File: config.mk
export PLATFORM = asap7
export DESIGN_NAME = mul_arbiter
export DESIGN_NICKNAME = d
export VERILOG_FILES = /design/src/rtl/mul_arbiter_pkg.sv /design/src/rtl/mul_arbiter_multiply.sv /design/src/rtl/mul_arbiter.sv
export SDC_FILE = /design/constraint.sdc
export NUM_CORES = 2
export LEC_CHECK = 0
export BUFFER_PORTS_ARGS = -buffer_cell BUFx2_ASAP7_75t_R
export CAP_MARGIN = 20
export CORE_ASPECT_RATIO = 1.25
export CORE_MARGIN = 1
export CORE_UTILIZATION = 45
export CORNER = BC
export CTS_BUF_LIST = BUFx2_ASAP7_75t_R BUFx4_ASAP7_75t_R BUFx8_ASAP7_75t_R
export DETAILED_ROUTE_END_ITERATION = 8
export PLACE_DENSITY = 0.66
export SYNTH_ARGS = -nofsm -noshare
export SYNTH_HDL_FRONTEND = slang
export SYNTH_SLANG_ARGS = --single-unit
File: constraint.sdc
# times in ps, capacitances in fF
create_clock -name clk -period 980 [get_ports clk]
set_clock_uncertainty 5 [all_clocks]
set_input_delay 98 -clock clk [delete_from_list [all_inputs] [get_ports clk]]
set_output_delay 98 -clock clk [all_outputs]
set_load 5 [all_outputs]
File: src/rtl/mul_arbiter_pkg.sv
// ---------------------------------------------------------------------------
// mul_arbiter_pkg
//   Shared definitions for the shared-multiplier arbiter:
//     - MUL_W        : operand width of the shared Booth multiplier
//     - state_t      : arbiter FSM encoding (IDLE / CALC / DONE)
//     - booth_sel_t  : radix-4 Booth partial-product select
//     - booth_sel()  : recodes one overlapping 3-bit multiplier window
// ---------------------------------------------------------------------------
package mul_arbiter_pkg;

  localparam int MUL_W = 32;

  typedef enum logic [1:0] {
    ST_IDLE = 2'd0,
    ST_CALC = 2'd1,
    ST_DONE = 2'd2
  } state_t;

  // Radix-4 Booth digit in {-2,-1,0,+1,+2} as sign + magnitude selects.
  typedef struct packed {
    logic neg;
    logic two;
    logic one;
  } booth_sel_t;

  // Window is {b[2j+1], b[2j], b[2j-1]}.
  function automatic booth_sel_t booth_sel(input logic [2:0] win);
    booth_sel_t s;
    s = '0;
    case (win)
      3'b001, 3'b010: s = '{neg: 1'b0, two: 1'b0, one: 1'b1};
      3'b011:         s = '{neg: 1'b0, two: 1'b1, one: 1'b0};
      3'b100:         s = '{neg: 1'b1, two: 1'b1, one: 1'b0};
      3'b101, 3'b110: s = '{neg: 1'b1, two: 1'b0, one: 1'b1};
      default:        s = '0;  // 000 and 111 both encode digit 0
    endcase
    return s;
  endfunction

endpackage

File: src/rtl/mul_arbiter_multiply.sv
// ---------------------------------------------------------------------------
// multiply
//   Combinational WIDTH x WIDTH two's-complement multiplier, radix-4 Booth.
//   Produces the full 2*WIDTH product; no truncation or saturation.
//   This is a long combinational path: the owner is expected to hold the
//   inputs stable for several cycles before sampling o_p.
// Ports
//   i_a  in  WIDTH    multiplicand (signed)
//   i_b  in  WIDTH    multiplier (signed)
//   o_p  out 2*WIDTH  product (signed)
// ---------------------------------------------------------------------------
module multiply
  import mul_arbiter_pkg::*;
#(
  parameter int WIDTH = MUL_W
) (
  input  logic signed [WIDTH-1:0]   i_a,
  input  logic signed [WIDTH-1:0]   i_b,
  output logic signed [2*WIDTH-1:0] o_p
);

  // One Booth digit per pair of multiplier bits; odd widths get one extra
  // digit driven by the sign extension of i_b.
  localparam int NDIG = (WIDTH + 1) / 2;

  logic signed [2*WIDTH-1:0] w_a1;
  logic signed [2*WIDTH-1:0] w_a2;
  logic        [WIDTH+1:0]   w_bx;
  logic signed [2*WIDTH-1:0] w_pp;
  logic signed [2*WIDTH-1:0] w_acc;
  booth_sel_t                w_sel;

  assign w_a1 = {{WIDTH{i_a[WIDTH-1]}}, i_a};
  assign w_a2 = w_a1 <<< 1;
  // Bit 0 is the implicit b[-1]=0; the top bit repeats the sign.
  assign w_bx = {i_b[WIDTH-1], i_b, 1'b0};

  always_comb begin
    w_acc = '0;
    w_sel = '0;
    w_pp  = '0;
    for (int j = 0; j < NDIG; j++) begin
      w_sel = booth_sel(w_bx[2*j+2 -: 3]);
      if (w_sel.two) begin
        w_pp = w_a2;
      end else if (w_sel.one) begin
        w_pp = w_a1;
      end else begin
        w_pp = '0;
      end
      if (w_sel.neg) begin
        w_pp = -w_pp;
      end
      w_acc = w_acc + (w_pp <<< (2*j));
    end
  end

  assign o_p = w_acc;

endmodule

File: src/rtl/mul_arbiter.sv
// ---------------------------------------------------------------------------
// mul_arbiter
//   Shares one combinational `multiply` between two requesters.
//   Round-robin arbitration in IDLE, operands latched on accept, the product
//   is allowed MUL_CYCLES cycles to settle in CALC, then registered and
//   returned as HI/LO over a valid/ready handshake to the owner in DONE.
// Ports
//   clk        in   1      rising-edge clock
//   rst_n      in   1      synchronous active-low reset
//   req_valid  in   2      bit i: requester i presents operands
//   req_ready  out  2      bit i: requester i operands accepted this cycle
//   req_a0/b0  in   WIDTH  requester 0 operands (signed)
//   req_a1/b1  in   WIDTH  requester 1 operands (signed)
//   rsp_valid  out  2      bit i: result for requester i available
//   rsp_ready  in   2      bit i: requester i consumes the result
//   rsp_hi     out  WIDTH  product upper half
//   rsp_lo     out  WIDTH  product lower half
//   busy       out  1      high whenever the FSM is not IDLE
// ---------------------------------------------------------------------------
module mul_arbiter
  import mul_arbiter_pkg::*;
#(
  parameter int WIDTH      = MUL_W,
  parameter int MUL_CYCLES = 2
) (
  input  logic             clk,
  input  logic             rst_n,
  input  logic [1:0]       req_valid,
  output logic [1:0]       req_ready,
  input  logic [WIDTH-1:0] req_a0,
  input  logic [WIDTH-1:0] req_b0,
  input  logic [WIDTH-1:0] req_a1,
  input  logic [WIDTH-1:0] req_b1,
  output logic [1:0]       rsp_valid,
  input  logic [1:0]       rsp_ready,
  output logic [WIDTH-1:0] rsp_hi,
  output logic [WIDTH-1:0] rsp_lo,
  output logic             busy
);

  // Counter only has to hold MUL_CYCLES-1; keep at least one bit.
  localparam int                CNT_W    = (MUL_CYCLES > 1) ? $clog2(MUL_CYCLES) : 1;
  localparam logic [CNT_W-1:0]  CNT_INIT = CNT_W'(MUL_CYCLES - 1);

  state_t                    r_state;
  logic [CNT_W-1:0]          r_cnt;
  logic                      r_last_grant;
  logic                      r_owner;
  logic signed [WIDTH-1:0]   r_a;
  logic signed [WIDTH-1:0]   r_b;
  logic [WIDTH-1:0]          r_hi;
  logic [WIDTH-1:0]          r_lo;
  logic [1:0]                r_rsp_valid;

  logic                      w_any_req;
  logic                      w_grant;
  logic [1:0]                w_req_ready;
  logic                      w_accept;
  logic signed [2*WIDTH-1:0] w_prod;

  // -------------------------------------------------------------------------
  // Arbitration: a sole requester wins outright; on a tie the requester that
  // was not served last wins. last_grant resets to 1 so requester 0 wins the
  // first tie. Ready is masked during reset so nothing looks accepted while
  // rst_n is low.
  // -------------------------------------------------------------------------
  assign w_any_req = |req_valid;
  assign w_grant   = (&req_valid) ? ~r_last_grant : req_valid[1];

  always_comb begin
    w_req_ready = 2'b00;
    if (rst_n && (r_state == ST_IDLE) && w_any_req) begin
      w_req_ready = w_grant ? 2'b10 : 2'b01;
    end
  end

  assign w_accept = |(req_valid & w_req_ready);

  // The multiplier only ever sees the latched operands, so requester-side
  // changes after acceptance cannot disturb the settling product.
  multiply #(
    .WIDTH (WIDTH)
  ) u_multiply (
    .i_a (r_a),
    .i_b (r_b),
    .o_p (w_prod)
  );

  // -------------------------------------------------------------------------
  // FSM, counter, ownership, operand and result registers.
  // Operand registers are not cleared by reset: they are only consumed after
  // a fresh accept reloads them.
  // -------------------------------------------------------------------------
  always_ff @(posedge clk) begin
    if (!rst_n) begin
      r_state      <= ST_IDLE;
      r_cnt        <= '0;
      r_last_grant <= 1'b1;
      r_owner      <= 1'b0;
      r_hi         <= '0;
      r_lo         <= '0;
      r_rsp_valid  <= 2'b00;
    end else begin
      case (r_state)
        ST_IDLE: begin
          if (w_accept) begin
            r_a     <= w_grant ? $signed(req_a1) : $signed(req_a0);
            r_b     <= w_grant ? $signed(req_b1) : $signed(req_b0);
            r_owner <= w_grant;
            r_cnt   <= CNT_INIT;
            r_state <= ST_CALC;
          end
        end
        ST_CALC: begin
          if (r_cnt != '0) begin
            r_cnt <= r_cnt - CNT_W'(1);
          end else begin
            r_hi        <= w_prod[2*WIDTH-1:WIDTH];
            r_lo        <= w_prod[WIDTH-1:0];
            r_rsp_valid <= r_owner ? 2'b10 : 2'b01;
            r_state     <= ST_DONE;
          end
        end
        ST_DONE: begin
          // Only the owner's ready completes the response.
          if (rsp_ready[r_owner]) begin
            r_rsp_valid  <= 2'b00;
            r_last_grant <= r_owner;
            r_state      <= ST_IDLE;
          end
        end
        default: begin
          r_rsp_valid <= 2'b00;
          r_state     <= ST_IDLE;
        end
      endcase
    end
  end

  assign req_ready = w_req_ready;
  assign rsp_valid = r_rsp_valid;
  assign rsp_hi    = r_hi;
  assign rsp_lo    = r_lo;
  assign busy      = (r_state != ST_IDLE);

endmodule

-- Yosys cells after proc, flatten, opt, wreduce, memory -nomap -nowiden
Cells that the tools add are included.
- magnitude comparators: 1
- reduce and logical (&&, ||, !) cells: 45
- add/sub/neg operators: 32
- equality and inequality tests: 98
- bitwise gates (word level): 4
- mux-type cells: 81
- operators by type and width (kind ; count):
    64-bit adder ; 15
    64-bit two-way mux ; 3
    62-bit two-way mux ; 3
    60-bit two-way mux ; 3
    3-bit one-hot mux with 4 select lines ; 15
    58-bit two-way mux ; 3
    56-bit two-way mux ; 3
    54-bit two-way mux ; 3
    52-bit two-way mux ; 3
    50-bit two-way mux ; 3
    48-bit two-way mux ; 3
    46-bit two-way mux ; 3
    3-bit equality test, second input constant ; 45
    44-bit two-way mux ; 3
    42-bit two-way mux ; 3
    40-bit two-way mux ; 3
    38-bit two-way mux ; 3
    36-bit two-way mux ; 3
    34-bit two-way mux ; 3
    3-bit by 2-bit equality test with 1-bit output, second input constant ; 30
    32-bit two-way mux ; 2
    64-bit negation ; 1
    2-bit OR reduction ; 32
    62-bit negation ; 1
    other kinds (32) ; 72
- register bits: 135
- word-level logic and storage cells: 270

-- Depth between registers and ports, before layout
- word-level depth: 22
- gate-level depth with buffers: 44
- mapped depth without buffers: 39

-- Cells and area by module
A second synthesis with hierarchy kept.
- cells, all modules: 5410
- area, all modules: 616.253 um^2
- by module, submodules not included (module ; area an instance (um^2) ; times used ; sequential area each (um^2) ; cells each):
    multiply ; 540.218 ; 1 ; 0.000 ; 4876
    mul_arbiter ; 76.035 ; 1 ; 39.366 ; 534

-- Worst setup path after synthesis
No wires, ideal clock.
- kind: register to register
- from: register r_b[1]
- to: register r_hi[31] (netlist: rsp_hi[31])
- library setup time: 15.1 ps
- clock period less this slack: 1033.6 ps
- stages on the path, launching flop included: 38
- setup slack: -53.6 ps
- arrival time: 1013.5 ps
- buffers on the path: 2
- cell sequence: DFFHQNx1 -> BUFx4f -> BUFx4f -> OR3x1 -> NAND2x1 -> NOR2x1 -> AOI211x1 -> AND5x2 -> AND5x1 -> AND3x1 -> AND3x1 -> AND3x1 -> OA211x2 -> AND2x2 -> NAND2x1 -> OA211x2 -> AOI21x1 -> FAx1 -> (+2 left out) -> XNOR2x2 -> XNOR2x2 -> FAx1 -> INVx1 -> FAx1 -> INVx1 -> FAx1 -> OR2x2 -> MAJx2 -> MAJx2 -> MAJx2 -> OA21x2 -> MAJx2 -> INVx1 -> MAJx2 -> AO21x1 -> XNOR2x1 -> OA21x2
- word-level cells in the longest chain between the ends: 22
- RTL lines (what ; line ; RTL):
    from (decl) ; mul_arbiter.sv:50 ; logic signed [WIDTH-1:0] r_b;
    from (signal assigned) ; mul_arbiter.sv:108 ; r_b <= w_grant ? $signed(req_b1) : $signed(req_b0);
    3-bit equality test, or another cell as far along ; mul_arbiter_pkg.sv:30 ; case (win)
    2-bit OR reduction ; mul_arbiter_pkg.sv:30 ;
    3-bit one-hot mux with 4 select lines ; mul_arbiter_pkg.sv:30 ;
    62-bit two-way mux ; mul_arbiter_multiply.sv:46 ; end else if (w_sel.one) begin
    62-bit two-way mux ; mul_arbiter_multiply.sv:44 ; if (w_sel.two) begin
    62-bit negation ; mul_arbiter_multiply.sv:52 ; w_pp = -w_pp;
    62-bit two-way mux ; mul_arbiter_multiply.sv:51 ; if (w_sel.neg) begin
    64-bit adder * (15 in a row) ; mul_arbiter_multiply.sv:54 ; w_acc = w_acc + (w_pp <<< (2*j));
    to (signal assigned) ; mul_arbiter.sv:118 ; r_hi <= w_prod[2*WIDTH-1:WIDTH];
    to (decl) ; mul_arbiter.sv:51 ; logic [WIDTH-1:0] r_hi;
Every way passes the cells marked *; elsewhere a longest branch is shown, timed or not.
A chain may end at the register's enable or synchronous reset.

-- Worst setup path after layout
- from: register r_a[12]
- to: register r_hi[26] (netlist: rsp_hi[26])
- word-level cells in the longest chain between the ends: 19
- RTL lines (what ; line ; RTL):
    from (decl) ; mul_arbiter.sv:49 ; logic signed [WIDTH-1:0] r_a;
    from (signal assigned) ; mul_arbiter.sv:107 ; r_a <= w_grant ? $signed(req_a1) : $signed(req_a0);
    64-bit two-way mux / 62-bit two-way mux (equally long branches) ; mul_arbiter_multiply.sv:46 ;
    64-bit two-way mux / 62-bit two-way mux (equally long branches) ; mul_arbiter_multiply.sv:44 ;
    64-bit negation / 62-bit negation (equally long branches) ; mul_arbiter_multiply.sv:52 ;
    64-bit two-way mux / 62-bit two-way mux (equally long branches) ; mul_arbiter_multiply.sv:51 ;
    64-bit adder (14 in a row) ; mul_arbiter_multiply.sv:54 ;
    64-bit adder * ; mul_arbiter_multiply.sv:54 ;
Marks and branches as above.

==> results.txt <==
status -> complete, no violations
MaxCap Viol Count -> 0
Pre-Repair DR Iteration Count -> 5
Main synth FF type -> DFFHQNx1
Seq/Total Area, Yosys -> 5.76%
Highest Clock Rate -> 1030 MHz
Critical Path Start -> r_a[12]
Syn. warnings -> 1
die width -> 36.9 µm
FF+latch count, synth -> 135
largest net degree at the start of global routing -> 75
critical path class -> flip-flop to flip-flop
HP Start -> r_last_grant
row count -> 161
slew margin rel. -> 30.3%
TritonCTS Sinks -> 135
Most common cell on crit path -> FAx1
FF-to-FF setup slack -> 7 ps
ANT cells -> 0
worst-case reg-to-reg path depth -> 38
CTS tree -> built
initial drt markers -> 1405
Max clock buf depth -> 2
Worst Hold End -> r_last_grant
CP max-delay cell -> FAx1
first-pass GRT wire length -> 30300 µm
share of cells above drive strength 1 -> 49.8%
WP data arrival -> 1016 ps
worst slew pin tran -> 223 ps
DRC Markers -> 0
crit-path max cell delay -> 54 ps
wirelength, routed -> 21500 µm
nets -> 6787
critical path peak fanout -> 16
Top Ports -> 203
Total Routing Usage GR -> 15.0%
CTS buffer count -> 17
PortBufs -> 202
commonest non-fill, non-tap cell in the layout -> INVx1
grt total ovfl -> 0
setup TNS -> 0 ps
clk root buf -> BUFx8
die span in y -> 45.6 µm
H-tree lvl count -> 4
Tcrit/Tclk final -> 99.2%
mapped cell area -> 684 µm²
worst r2r dst -> rsp_hi[26]
per-cell routed wire length -> 3.27 µm
Post-Syn Instances -> 5926
Synth Net Count -> 6553
initial core utilization -> 45.2%
Clock transition at path regs -> 15 ps
Hold Path Stages -> 2
Syn-to-layout area delta -> 6.44%
DR vias/cell -> 8.35
commonest cells after routing, fill and taps aside -> INVx1 (908), XNOR2x2 (600), FAx1 (493)
WP data required -> 1023 ps
Final Hold Viols -> 0
vias in the first global route -> 49000
ys async rst share -> 0%
synthesized area per cell -> 0.115 µm²
Hold/Removal Path Class -> flip-flop to flip-flop
Core ar. -> 1510 µm²
clock latency on the worst-skew pair -> 61 ps
CP Launch Type -> flip-flop
Antenna Nets Post-Route -> 0
RSZ-0062 raised after global routing -> yes
post-cts hold buffer count -> 0
FF-to-FF Start -> r_a[12]
WP buf/inv -> 7
Layout fillers -> 8082
hpwl dp -> 17700 µm
Vias -> 54900
setup violators final -> 0
Critical Path Sink Type -> flip-flop
max-slew violations -> 0
Die ar. -> 1680 µm²
Netlist cell types -> 54
Final min period -> 973 ps
Crit path max-delay family -> compound AO/OA/AOI/OAI gates
GP Congestion -> 0.653
-- final cells by class --
type	instances	area [µm²]	area share (%)
tap	403	11.8	1.61
sequential	135	39.5	5.43
clock inverter	13	1.43	0.196
clock buffer	19	3.12	0.429
timing repair buffer	673	60.0	8.24
multi-input combinational	4405	571	78.5
inverter	928	40.9	5.62
-- tightest hold or removal path, delay by kind of cell, from the launching register on --
kind / cells / cell delay (ps)
flip-flops: 1 / 40
AO/OA/AOI/OAI: 1 / 18
AND/OR/NAND/NOR: 1 / 5
-- through the flow --
stage	instance area (µm²)	instances	hold slack (ps)	util, %	setup slack [ps]
after floorplan	686	5926	43.1	-	-18.0
after global placement	713	6452	46.2	47.1	-16.5
after detailed placement	713	6452	45.5	47.1	-26.7
after CTS	719	6502	34.0	47.5	0.0357
after global routing	728	6576	41.8	48.1	-14.3
final	728	6576	46.2	48.1	7.38
-- how the worst max path moves through the flow --
| stage | endpoint | slack, ps | depth (start not counted) |
|---|---|---|---|
| after floorplan | rsp_hi[31] | -18 | 37 |
| after global routing | rsp_hi[26] | -14 | 42 |
| final | rsp_hi[26] | 7 | 38 |
| after detailed placement | rsp_hi[31] | -27 | 36 |
| after CTS | rsp_hi[26] | 0.04 | 38 |
| after global placement | rsp_hi[31] | -17 | 37 |
-- cell families (layout without fill, tap and decap cells) --
group	Yosys count	count (layout)	share of synthesized area [%]
AO/OA/AOI/OAI	1563	1563	28.2
XOR/XNOR	808	808	19.0
adder cells (fa/ha/maj)	627	627	17.3
buffers and inverters	1386	1633	11.1
flip-flops	135	135	5.76
AND/OR/NAND/NOR	1407	1407	18.7
-- cell usage after synthesis, types with 38 or more instances --
cell	n	area, µm²
OAI22x1	90	13.1
XNOR2x2	600	96.2
NOR2x1	243	21.3
FAx1	493	101
AND3x1	159	13.9
OAI21x1	80	9.33
AOI21x1	58	6.77
AO31x2	54	12.6
BUFx2	413	30.1
OR3x1	152	13.3
DFFHQNx1	135	39.4
AO222x2	64	11.2
NAND2x1	256	22.4
INVx1	919	40.2
AND2x2	218	19.1
AND4x1	38	3.88
OA211x2	181	21.1
OR2x2	267	23.4
XOR2x2	205	32.9
MAJx2	134	17.6
OA21x2	250	25.5
AO21x1	395	34.6
OA22x2	275	40.1
-- what timing repair did --
item                       in CTS  in global routing
gates resized for setup         6                 47
pin swaps                      17                 78
cloned                          0                  3
setup endpoints to repair      15                 19
setup buffers                  18                 71
-- metal layers --
layer / share of wire [%] / up-vias / wire length [µm] / GRT usage [%]
M7: 0.14 / - / 30 / 0.138
M5: 7.0 / 16 / 1500 / 6.77
M6: 0.065 / 6 / 14 / 0.0256
M2: 30 / 31200 / 6490 / 29.8
M4: 11 / 459 / 2380 / 3.64
M1: - / 19100 / - / -
M3: 51 / 4093 / 11100 / 32.5
-- registers in the layout (all words and copies together), names as in the netlist --
name	count
r_a	32
r_b	32
r_cnt	1
r_last_grant	1
r_owner	1
r_state	2
rsp_hi	32
rsp_lo	32
rsp_valid	2
Power is left out: the tool's default activity adds up to more than one toggle a clock period on the data nets, which glitch-free logic cannot reach.
